**config.mk**
```make
export PLATFORM = ihp-sg13g2
export DESIGN_NAME = sc_mux_scaled_adder
export DESIGN_NICKNAME = d
export VERILOG_FILES = /design/src/rtl/sc_pkg.sv /design/src/rtl/sc_sel_gen.sv /design/src/rtl/sc_mux_scaled_adder.sv
export SDC_FILE = /design/constraint.sdc
export NUM_CORES = 1
export LEC_CHECK = 0
export BUFFER_PORTS_ARGS = -buffer_cell sg13g2_buf_4
export CELL_PAD_IN_SITES_DETAIL_PLACEMENT = 1
export CELL_PAD_IN_SITES_GLOBAL_PLACEMENT = 2
export CORE_MARGIN = 20
export CORE_UTILIZATION = 27
export CTS_BUF_LIST = sg13g2_buf_8
export DETAILED_ROUTE_END_ITERATION = 12
export HOLD_SLACK_MARGIN = 0.02
export PLACE_DENSITY = 0.7
export SYNTH_ARGS = -nofsm -noshare
export SYNTH_HDL_FRONTEND = slang
export SYNTH_SLANG_ARGS = --single-unit
```
**constraint.sdc**
```tcl
create_clock -name clk -period 3.15 [get_ports clk]
set_clock_uncertainty 0.15 [all_clocks]
set_input_delay 0.1575 -clock clk [delete_from_list [all_inputs] [get_ports clk]]
set_output_delay 0.1575 -clock clk [all_outputs]
set_load 0.05 [all_outputs]
```
**src/rtl/sc_pkg.sv**
```systemverilog
// ---------------------------------------------------------------------------
// sc_pkg
// Shared types and constants for the stochastic scaled-adder slice.
//   sc_state_e    : control FSM states (IDLE, RUN)
//   LFSR_TAPS     : feedback mask for the 8-bit Fibonacci LFSR (taps 8,6,5,4)
//   LFSR_SEED_DEF : default LFSR seed
//   lfsr_next()   : one LFSR step (shift left, XOR of tapped bits enters LSB)
// ---------------------------------------------------------------------------
package sc_pkg;

  typedef enum logic {
    IDLE = 1'b0,
    RUN  = 1'b1
  } sc_state_e;

  // Taps 8,6,5,4 counted from 1 map to bit positions 7,5,4,3.
  localparam logic [7:0] LFSR_TAPS     = 8'b1011_1000;
  localparam logic [7:0] LFSR_SEED_DEF = 8'hA5;

  function automatic logic [7:0] lfsr_next(input logic [7:0] s);
    return {s[6:0], ^(s & LFSR_TAPS)};
  endfunction

endpackage

```
**src/rtl/sc_sel_gen.sv**
```systemverilog
// ---------------------------------------------------------------------------
// sc_sel_gen
// Select generator for the N-way stochastic mux.
// Default build: wrap-around counter 0..2**SEL_W-1, advancing on step.
// With macro SC_LFSR_SEL_EN: sel is the low SEL_W bits of an 8-bit Fibonacci
// LFSR (taps 8,6,5,4) that is reseeded with LFSR_SEED on rst and load.
// Ports:
//   clk   in  clock
//   rst   in  synchronous active-high reset
//   load  in  restart the select sequence (window start)
//   step  in  advance the select (one accepted bit)
//   sel   out current select
// ---------------------------------------------------------------------------
module sc_sel_gen
  import sc_pkg::*;
#(
  parameter int SEL_W = 2
`ifdef SC_LFSR_SEL_EN
  ,
  parameter logic [7:0] LFSR_SEED = LFSR_SEED_DEF
`endif
) (
  input  logic             clk,
  input  logic             rst,
  input  logic             load,
  input  logic             step,
  output logic [SEL_W-1:0] sel
);

`ifdef SC_LFSR_SEL_EN

  logic [7:0] lfsr;

  always_ff @(posedge clk) begin
    if (rst || load) begin
      lfsr <= LFSR_SEED;
    end else if (step) begin
      lfsr <= lfsr_next(lfsr);
    end
  end

  assign sel = lfsr[SEL_W-1:0];

`else

  logic [SEL_W-1:0] cnt;

  // N_IN is a power of two, so natural overflow is the wrap to 0.
  always_ff @(posedge clk) begin
    if (rst || load) begin
      cnt <= '0;
    end else if (step) begin
      cnt <= cnt + SEL_W'(1);
    end
  end

  assign sel = cnt;

`endif

endmodule

```
**src/rtl/sc_mux_scaled_adder.sv**
```systemverilog
// ---------------------------------------------------------------------------
// sc_mux_scaled_adder
// N-input stochastic scaled adder: each accepted bit in RUN muxes
// in_bits[sel] onto out_bit and counts ones over a WIN_LEN-bit window.
// sum / WIN_LEN approximates (1/N_IN) * sum(P_i).
// Optional macro SC_LFSR_SEL_EN: LFSR-driven select instead of a counter.
// Ports:
//   clk        in  clock
//   rst        in  synchronous active-high reset
//   start      in  begin a window (sampled in IDLE only)
//   in_valid   in  in_bits valid this cycle
//   in_bits    in  one bit from each of the N_IN streams
//   out_bit    out selected stream bit, registered
//   out_valid  out out_bit valid
//   sel        out select applied to the next accepted bit
//   busy       out high while in RUN
//   sum        out ones count of the last completed window
//   sum_valid  out one-cycle pulse when sum updates
// ---------------------------------------------------------------------------
module sc_mux_scaled_adder
  import sc_pkg::*;
#(
  parameter int         N_IN      = 4,
  parameter int         SEL_W     = $clog2(N_IN),
  parameter int         WIN_LEN   = 256,
  parameter int         CNT_W     = $clog2(WIN_LEN + 1),
  parameter logic [7:0] LFSR_SEED = LFSR_SEED_DEF
) (
  input  logic             clk,
  input  logic             rst,
  input  logic             start,
  input  logic             in_valid,
  input  logic [N_IN-1:0]  in_bits,
  output logic             out_bit,
  output logic             out_valid,
  output logic [SEL_W-1:0] sel,
  output logic             busy,
  output logic [CNT_W-1:0] sum,
  output logic             sum_valid
);

  // Elaboration-time guard on the parameter set.
  if (N_IN < 2 || (N_IN & (N_IN - 1)) != 0 || (WIN_LEN % N_IN) != 0 ||
      LFSR_SEED == 8'h00) begin : g_param_check
    $error("sc_mux_scaled_adder: illegal N_IN/WIN_LEN/LFSR_SEED");
  end

  sc_state_e        state, state_nxt;
  logic [CNT_W-1:0] bit_cnt;
  logic [CNT_W-1:0] ones_cnt;
  logic             accept;
  logic             last;
  logic             load;
  logic             cur_bit;

  assign accept  = (state == RUN) && in_valid;
  assign last    = accept && (bit_cnt == CNT_W'(WIN_LEN - 1));
  assign load    = (state == IDLE) && start;
  assign cur_bit = in_bits[sel];

  sc_sel_gen #(
    .SEL_W    (SEL_W)
`ifdef SC_LFSR_SEL_EN
    ,
    .LFSR_SEED(LFSR_SEED)
`endif
  ) u_sel_gen (
    .clk (clk),
    .rst (rst),
    .load(load),
    .step(accept),
    .sel (sel)
  );

  // NOTE: sequential state uses non-blocking assignments so every register
  // samples pre-edge values regardless of process ordering.
  always_ff @(posedge clk) begin
    if (rst) begin
      state <= IDLE;
    end else begin
      state <= state_nxt;
    end
  end

  // NOTE: the default assignment first keeps this combinational process from
  // inferring a latch on paths that do not change state.
  always_comb begin
    state_nxt = state;
    unique case (state)
      IDLE:    if (start) state_nxt = RUN;
      RUN:     if (last)  state_nxt = IDLE;
      default: state_nxt = IDLE;
    endcase
  end

  always_comb begin
    busy = (state == RUN);
  end

  // Datapath: output mux register, window counters and result register.
  // The window-closing bit is folded into sum directly so sum_valid lines up
  // with that bit's out_valid.
  always_ff @(posedge clk) begin
    if (rst) begin
      out_bit   <= 1'b0;
      out_valid <= 1'b0;
      sum       <= '0;
      sum_valid <= 1'b0;
      bit_cnt   <= '0;
      ones_cnt  <= '0;
    end else begin
      out_valid <= accept;
      sum_valid <= last;
      if (load) begin
        bit_cnt  <= '0;
        ones_cnt <= '0;
      end
      if (accept) begin
        out_bit  <= cur_bit;
        bit_cnt  <= bit_cnt + CNT_W'(1);
        ones_cnt <= ones_cnt + CNT_W'(cur_bit);
      end
      if (last) begin
        sum <= ones_cnt + CNT_W'(cur_bit);
      end
    end
  end

endmodule

```
==> flow_summary_export.csv, run 1 <==
group,metric,value,unit
timing,slew_violations,0,
global_route,grt_residual_overflow,0,
synth,synth-seq-cells,33,
global_route,number_of_global_route_vias_before_repair,1500,
clock_tree,clock_tree_from_tritoncts,"built",
place,gpl_congestion,0.461,
synth,syn_area,3180,um^2
cells_and_area,post_route_cells_drive_above_1_share,12.1,%
synth,synth-warning-count,1,
hold_path,hold-path-endpoint,"u_sel_gen.sel[1]",
setup_path,endpoint_kind,"flop",
synth,syn-mean-instance-area,16.7,um^2
setup_path,reg2reg_to,"sum[3]",
outcome,status,"complete, no violations",
floorplanning,start_util,28.8,%
synth,yosys-top-cells-count,"dfrbpq_1 (33), o21ai_1 (21), a21oi_1 (18), nor2_1 (16), buf_1 (13)",
global_route,grt_pass1_wl,9580,um
timing,grt_setup_unrepaired,"false",
cells_and_area,fillers,804,
timing,fin_tns_setup,0,ns
setup_path,reg2regPathDepth,5,
setup_path,worst_path_max_delay_cell,"nand4_1",
clock_tree,path_clk_slew,0.03,ns
floorplanning,die_h,149,um
cells_and_area,antenna_cells,0,
power_and_ir_drop,vdd_drop_max,1.22,mV
clock_tree,cts_repair_resized_insts,0,
timing,fin_ws,1.61,ns
clock_tree,cts.sink_count,33,
clock_tree,h_tree_lvls,3,
clock_tree,post-cts-setup-buffers,0,
place,pre_cts_slack,1.62,ns
setup_path,worst-endpoint-arrival,1.43,ns
floorplanning,dieWidth,149,um
route,detail-route-antenna-nets,0,
setup_path,worst-endpoint-required,3.04,ns
synth,synthFlopType,"dfrbpq_1",
clock_tree,max-clock-path-buffers,2,
timing,setup-violations-final,0,
power_and_ir_drop,leakage,436,nW
setup_path,timing.critical_path.buf_inv,1,
synth,fraction_of_post_synthesis_cell_area_in_the_top_cell_type_by_area,50.9,%
synth,ys_top_cells_by_area,"dfrbpq_1 (51%), o21ai_1 (6.0%), a21oi_1 (5.1%)",
route,drt_iter0_drcs,56,
setup_path,cp-start-kind,"flop",
synth,synthMostInstantiatedCell,"dfrbpq_1",
place,portBuffers,22,
power_and_ir_drop,cellPowerDensity,245,nW/um^2
job,max_cap_violations,0,
route,routed-via-count,1402,
floorplanning,core.rowCount,27,
timing,finalHoldViolations,0,
setup_path,timing.rr.start,"bit_cnt[0]",
global_route,grt_antenna_before_repair,0,
floorplanning,boundaryPins,23,
synth,synth.distinct_cells,27,
setup_path,crit_type,"flop to flop",
hold_path,timing.hold.worst.class,"input pin to flop",
setup_path,path_max_fanout,7,
timing,period_needed,1.54,ns
timing,max_freq,650,MHz
floorplanning,total_die_area,22100,um^2
synth,post-synth-top-area-cell,"dfrbpq_1",
setup_path,critical-path-top-delay-family,"simple AND/OR/NAND/NOR gates",
route,drt_first_pass_iters,4,
route,detail_route.vias_per_cell,5.46,
clock_tree,clock_latency,0.17,ns
floorplanning,design.core.area,11000,um^2
setup_path,timing.critical_path.cells,"and3_1, nand4_1, or2_1, buf_1, o21ai_1",
timing,maxSlewHeadroom,87.8,%
timing,drv_fanout,0,
cells_and_area,finish.net_count,260,
synth,portion_of_the_post_synthesis_area_used_by_sequential_elements,50.9,%
timing,fin_crit_sh,48.9,%
route,routed_wl,6110,um
route,wl_per_cell,23.8,um
global_route,grt_max_degree,9,
floorplanning,tap_cells,0,
place,hpwl,4610,um
clock_tree,cts.hold.buffers_added,0,
cells_and_area,area_grow_syn2layout,24.5,%
hold_path,min_delay_path_depth,3,
clock_tree,root_buffer,"buf_8",
route,remaining_drc_errors,0,
hold_path,worstHoldStart,"in_valid",
setup_path,cp_slowest_stage_delay,0.32,ns
global_route,global_route.usage.total,3.99,%
clock_tree,tritoncts.num_buffers,9,
setup_path,r2r_setup_slack,1.61,ns
synth,syn-instance-count,190,
timing,pin_slew_with_the_least_headroom_to_its_limit,0.307,ns
## how the worst max path moves through the flow
stage                           from          end  cells past startpoint
finish                    bit_cnt[0]       sum[3]                      5
global route              bit_cnt[0]       sum[1]                      5
CTS                       bit_cnt[0]       sum[3]                      5
detailed placement        bit_cnt[0]       sum[3]                      5
global placement          bit_cnt[0]       sum[1]                      5
floorplan           u_sel_gen.sel[0]  ones_cnt[8]                      4
## stage by stage
stage                     utilization, %  std cells  power, mW  cell area [um^2]  hold WS, ns
after floorplan                        -        222      0.615              3410        0.133
after global placement              33.6        241      0.632              3710        0.139
after detailed placement            33.6        241      0.632              3710        0.140
after CTS                           35.9        257      0.983              3960       0.0441
after global routing                35.9        257       1.00              3960       0.0576
final                               35.9        257      0.971              3960       0.0523
## power by group
group / internal [mW] / total (mW) / switching [mW]
registers: 0.573 / 0.576 / 0.00275
clock network: 0.216 / 0.344 / 0.128
logic: 0.0187 / 0.0511 / 0.0324
total: 0.808 / 0.971 / 0.163
## placed cells by master, fill, tap and decap left out, drive strengths merged, types with 3 or more instances in the layout
cell type and count:
tiehi 33, nand2 8, a21o 6, a22oi 5, dfrbpq 33, and3 4, a21oi 18, o21ai 21
inv 14, nand4 9, or2 3, nand3b 11, buf 42, xor2 5, and2 6, xnor2 5
nor2 16, nor4 3, nand3 3
## layout make-up
class,count,area [um^2],share of cell area [%]
clock inverter,7,38.1,0.963
tie,33,240,6.05
inverter,7,38.1,0.963
multi-input combinational,135,1410,35.7
clock buffer,9,212,5.36
timing repair buffer,33,399,10.1
sequential,33,1620,40.9
## cell families (layout without fill, tap and decap cells)
group | after synthesis | count (layout) | share of synthesized area [%]
compound gates | 50 | 50 | 15.2
xor+xnor | 10 | 10 | 4.57
buf+inv | 21 | 56 | 4.45
flops | 33 | 33 | 50.9
mux | 3 | 3 | 2.34
other cells | 1 | 33 | 0.228
simple gates | 72 | 72 | 22.3
## state kept, by name, summed over array words and instances (netlist names)
name           flops
out_bit            1
u_sel_gen.sel      2
sum                9
busy               1
bit_cnt            9
sum_valid          1
out_valid          1
ones_cnt           9
## worst reg2reg max path, stage by stage, from the launching register on
cell and delay, ns:
dfrbpq_1 0.23, and3_1 0.22, nand4_1 0.32, or2_1 0.23, buf_1 0.16, o21ai_1 0.11
## routing by layer
metal / GRT usage [%] / wire [um] / vias up
Metal5: 0 / 0 / -
Metal4: 0 / 22 / 0
Metal3: 5.74 / 2400 / 2
Metal2: 10.9 / 3680 / 605
Metal1: - / - / 795
Power figures use the tool's default switching activity.
==> run 2: changes to the inputs <==
PLACE_DENSITY = 0.73   (was 0.7)
clock period = 1.4 ns   (was 3.15 ns; I/O delays follow)
==> run 2 against run 1 <==
Wire length decreased by 3.8%. First-iteration DRC count down 25%. Critical path depth rose by 3. Critical path type is now input pin to flop. Critical endpoint is now sum[6]. Largest cell class unchanged.
==> flow_summary_export.csv, run 2 (synthesized netlist as in run 1, its figures left out) <==
group,metric,value,unit
global_route,grt_antenna_before_repair,0,
power_and_ir_drop,net-switching-power,0.362,mW
cells_and_area,reg.largest.list,"bit_cnt (9), ones_cnt (9), sum (9)",
timing,max_freq,765,MHz
timing,fin_tns_setup,0,ns
clock_tree,path_clk_slew,0.03,ns
cells_and_area,antenna_cells,0,
power_and_ir_drop,pwr-share-clk,35.1,%
setup_path,timing.critical_path.buf_inv,4,
place,gpl_congestion,0.460,
setup_path,worst_path_max_delay_cell,"dlygate4sd3_1",
power_and_ir_drop,cellPowerDensity,533,nW/um^2
setup_path,cp_slowest_stage_delay,0.36,ns
place,place.detailed.instances,253,
power_and_ir_drop,power_report.internal_total,1.83,mW
power_and_ir_drop,vdd_drop_max,3.70,mV
floorplanning,die_h,149,um
global_route,grt_busiest_layer,"Metal2",
timing,drv_fanout,0,
power_and_ir_drop,switching_share,16.6,%
floorplanning,core.rowCount,27,
timing,period_needed,1.31,ns
clock_tree,clock_tree_from_tritoncts,"built",
floorplanning,tap_cells,0,
place,hpwl,4550,um
global_route,global_route.usage.total,3.95,%
clock_tree,h_tree_lvls,3,
global_route,number_of_global_route_vias_before_repair,1591,
clock_tree,max-clock-path-buffers,2,
cells_and_area,finish.net_count,276,
setup_path,r2r_setup_slack,0.11,ns
setup_path,critical-path-top-delay-family,"buffers and inverters",
clock_tree,cts.sink_count,33,
global_route,grt_max_degree,9,
timing,finalHoldViolations,0,
setup_path,worstSetupPathDepth,8,
setup_path,cp-start-kind,"input pin",
global_route,grt_use_metal4,0,%
cells_and_area,stdcell_count,273,
clock_tree,root_buffer,"buf_8",
setup_path,path_max_fanout,6,
route,detail_route.vias_per_cell,5.42,
timing,maxSlewHeadroom,91.2,%
job,max_cap_violations,0,
route,routed_wl,5870,um
timing,pin_slew_with_the_least_headroom_to_its_limit,0.222,ns
setup_path,crit_type,"input pin to flop",
place,portBuffers,22,
power_and_ir_drop,pwr-share-seq,59.1,%
setup_path,endpoint_kind,"flop",
floorplanning,dieWidth,149,um
floorplanning,start_util,28.8,%
setup_path,reg2regPathDepth,6,
route,wl_per_cell,21.5,um
cells_and_area,post_route_cells_drive_above_1_share,12.8,%
timing,setup-violations-final,0,
timing,grt_setup_unrepaired,"false",
route,drt_iter0_drcs,42,
route,detail-route-antenna-nets,0,
hold_path,timing.hold.worst.class,"flop to flop",
floorplanning,total_die_area,22100,um^2
route,drt_first_pass_iters,4,
hold_path,min_delay_path_depth,2,
route,remaining_drc_errors,0,
setup_path,timing.critical_path.cells,"dlygate4sd3_1, buf_4, and3_1, nand4_1, buf_2, or2_1, buf_2, o21ai_1",
global_route,grt_residual_overflow,0,
power_and_ir_drop,power_frac_comb,5.7,%
outcome,status,"complete, no violations",
setup_path,cpMostUsedCell,"buf_2",
timing,fin_crit_sh,93.4,%
route,routed-via-count,1480,
global_route,grtUsagemetal2,9.79,%
setup_path,worst-endpoint-arrival,1.20,ns
cells_and_area,fillers,786,
setup_path,worst-endpoint-required,1.29,ns
floorplanning,design.core.area,11000,um^2
clock_tree,clock_latency,0.17,ns
global_route,grt_util_metal3,6.41,%
cells_and_area,area_grow_syn2layout,29.3,%
timing,slew_violations,0,
power_and_ir_drop,leakage,430,nW
global_route,grt_pass1_wl,9620,um
floorplanning,boundaryPins,23,
cells_and_area,commonest_cells_after_routing_fill_and_taps_aside,"dfrbpq_1 (33), tiehi (33), buf_4 (22)",
clock_tree,tritoncts.num_buffers,9,
## run 2: power by group through the flow
stage               registers (mW)  logic, mW  clock network, mW
finish                        1.29      0.126              0.769
floorplan                     1.32     0.0677                  0
detailed placement            1.31      0.120                  0
global placement              1.31      0.119                  0
CTS                           1.29      0.126              0.793
global route                  1.29      0.140              0.830
## run 2: through the flow
stage	setup WS, ns	cell area [um^2]	power [mW]	hold WS (ns)	utilization [%]
after floorplan	0.00632	3410	1.38	0.0453	-
after global placement	0.124	3790	1.42	0.140	34.4
after detailed placement	0.0984	3790	1.43	0.143	34.4
after CTS	0.0186	4090	2.21	0.153	37.1
after global routing	0.000818	4110	2.26	0.163	37.3
final	0.0920	4110	2.19	0.147	37.3
## run 2: path summary, 6_finish.rpt
| check | start | end |
|---|---|---|
| max | in_valid | sum[6] |
| min | sum[5] | sum[5] |
| max reg2reg | u_sel_gen.sel[0] | ones_cnt[1] |
| min reg2reg | sum[5] | sum[5] |
## run 2: layout make-up
class                      instances  area (um^2)  area share, %
clock buffer                       9          212           5.17
clock inverter                     7         38.1          0.927
inverter                           7         38.1          0.927
multi-input combinational        135         1420           34.5
sequential                        33         1620           39.3
tie                               33          240           5.83
timing repair buffer              49          548           13.3
## run 2: what timing repair did
action	4_1_cts	5_1_grt
gates resized for setup	0	3
setup buffers	0	1
hold buffers	3	0
hold endpoints to repair	6	0
endpoints found under the setup margin	0	12
## run 2: tightest hold or removal path: stages (launching register included)
cell	delay [ns]
dfrbpq_1	0.18
nand3b_1	0.05
o21ai_1	0.04
## run 2: routing by layer
layer   part of all wire, %  routed length (um)  vias up
Metal3                   44                2570        4
Metal1                    -                   -      828
Metal2                   56                3300      648
Metal4                 0.19                  11        0
Metal5                    0                   0        -
==> run 3: changes to the inputs <==
CTS_BUF_LIST = unset   (was sg13g2_buf_8)
==> run 3 against run 2 <==
Flip-flop and latch count unchanged. Count of clock-buffer cells in the layout unchanged. Global-route usage about the same. Critical path depth decreased by 1. Core utilization decreased by 0.72 points. First-iteration DRC count increased by 9.5%. Largest cell class unchanged. Sequential share of layout area increased by 0.78 points. Hold slack improved by 0.0039 ns. Register-to-register slack about the same. Clock power decreased by 36%. Final cell count unchanged. Wire length increased by 0.22%.
==> flow_summary_export.csv, run 3 (synthesized netlist as in run 1, its figures left out) <==
group,metric,value,unit
timing,max_freq,756,MHz
cells_and_area,reg.largest.list,"bit_cnt (9), ones_cnt (9), sum (9)",
clock_tree,path_clk_slew,0.04,ns
place,portBuffers,22,
clock_tree,tritoncts.num_buffers,9,
setup_path,timing.rr.start,"u_sel_gen.sel[0]",
clock_tree,cts.sink_count,33,
global_route,grt_antenna_before_repair,0,
clock_tree,max-clock-path-buffers,2,
place,gpl_congestion,0.460,
timing,period_needed,1.32,ns
hold_path,timing.hold.worst.class,"flop to flop",
clock_tree,h_tree_lvls,3,
global_route,global_route.usage.total,3.98,%
route,detail-route-antenna-nets,0,
setup_path,path_max_fanout,6,
clock_tree,clock_latency,0.23,ns
floorplanning,total_die_area,22100,um^2
setup_path,worst-endpoint-arrival,1.27,ns
timing,fin_crit_sh,94.4,%
power_and_ir_drop,cellPowerDensity,474,nW/um^2
route,remaining_drc_errors,0,
clock_tree,clock_tree_from_tritoncts,"built",
route,routed-via-count,1484,
setup_path,r2r_setup_slack,0.10,ns
route,wl_per_cell,21.6,um
power_and_ir_drop,post-layout-total-power,1.91,mW
setup_path,reg2regPathDepth,6,
timing,pin_slew_with_the_least_headroom_to_its_limit,0.270,ns
floorplanning,dieWidth,149,um
cells_and_area,area_grow_syn2layout,26.8,%
floorplanning,start_util,28.8,%
cells_and_area,post_route_cells_drive_above_1_share,11.7,%
cells_and_area,antenna_cells,0,
clock_tree,post-cts-setup-buffers,0,
setup_path,reg2reg_to,"ones_cnt[1]",
hold_path,min_delay_path_depth,2,
route,drt_first_pass_iters,4,
timing,grt_setup_unrepaired,"false",
power_and_ir_drop,vdd_drop_max,3.59,mV
timing,drv_fanout,0,
hold_path,hold-path-endpoint,"sum[5]",
route,routed_wl,5890,um
timing,fin_tns_setup,0,ns
timing,finalHoldViolations,0,
floorplanning,boundaryPins,23,
route,drt_iter0_drcs,46,
floorplanning,core.rowCount,27,
timing,slew_violations,0,
global_route,grt_residual_overflow,0,
cells_and_area,commonest_cells_after_routing_fill_and_taps_aside,"dfrbpq_1 (33), tiehi (33), buf_4 (31)",
global_route,grt_pass1_wl,9600,um
power_and_ir_drop,leakage,433,nW
timing,setup-violations-final,0,
cells_and_area,multi_input_area,1410,um^2
job,max_cap_violations,0,
cells_and_area,register_area,1620,um^2
setup_path,crit_type,"input pin to flop",
floorplanning,tap_cells,0,
cells_and_area,finish.net_count,276,
setup_path,cp-start-kind,"input pin",
setup_path,endpoint_kind,"flop",
route,detail_route.vias_per_cell,5.44,
clock_tree,root_buffer,"buf_4",
hold_path,worstHoldStart,"sum[5]",
global_route,grt_max_degree,9,
place,hpwl,4550,um
outcome,status,"complete, no violations",
setup_path,worst-endpoint-required,1.35,ns
floorplanning,die_h,149,um
floorplanning,design.core.area,11000,um^2
global_route,number_of_global_route_vias_before_repair,1591,
cells_and_area,fillers,789,
timing,maxSlewHeadroom,89.2,%
run 3: per-stage QoR:
stage / hold WS, ns / setup slack [ns] / cell area, um^2 / utilization [%] / cells
5_1_grt: 0.167 / 0.00151 / 4030 / 36.6 / 273
4_1_cts: 0.157 / 0.0725 / 4030 / 36.5 / 273
3_5_place_dp: 0.143 / 0.0984 / 3790 / 34.4 / 253
3_3_place_gp: 0.140 / 0.124 / 3790 / 34.4 / 253
2_1_floorplan: 0.0453 / 0.00632 / 3410 / - / 222
6_report: 0.151 / 0.0781 / 4030 / 36.6 / 273
run 3: worst max path at each step:
stage	cells after the start	endpoint	start	slack, ns
final	7	sum[6]	in_valid	0.08
after global routing	7	sum[6]	in_valid	0.002
after CTS	6	u_sel_gen.sel[1]	rst	0.07
after detailed placement	6	ones_cnt[1]	u_sel_gen.sel[0]	0.1
after global placement	6	ones_cnt[0]	u_sel_gen.sel[0]	0.12
after floorplan	4	ones_cnt[8]	u_sel_gen.sel[0]	0.006
run 3: timing repair:
item	in CTS	in global routing
hold endpoints to repair	10	0
resized for setup	0	1
setup endpoints to repair	0	2
hold buffers	4	0
run 3: layout make-up:
| cell class | instances | share of cell area [%] |
|---|---|---|
| Sequential cell | 33 | 40.1 |
| Tie cell | 33 | 5.94 |
| Clock inverter | 7 | 0.946 |
| Timing Repair Buffer | 49 | 13.7 |
| Multi-Input combinational cell | 135 | 35.1 |
| Inverter | 7 | 0.946 |
| Clock buffer | 9 | 3.24 |
run 3: worst max-delay path, stage by stage:
cell	delay, ns
dlygate4sd3_1	0.36
buf_4	0.11
and3_1	0.15
nand4_1	0.19
or2_1	0.16
buf_1	0.13
o21ai_1	0.11
run 3: per-layer routing:
metal   GRT usage, %  up-vias  routed length [um]
Metal1             -      827                   -
Metal4             0        0                  51
Metal3          6.43        8                2570
Metal5             0        -                   0
Metal2          9.89      649                3270
run 3: where the power goes:
group | internal (mW) | total (mW) | switching, mW
sequential | 1.29 | 1.29 | 0.00432
clock | 0.250 | 0.494 | 0.243
combinational | 0.0502 | 0.126 | 0.0753
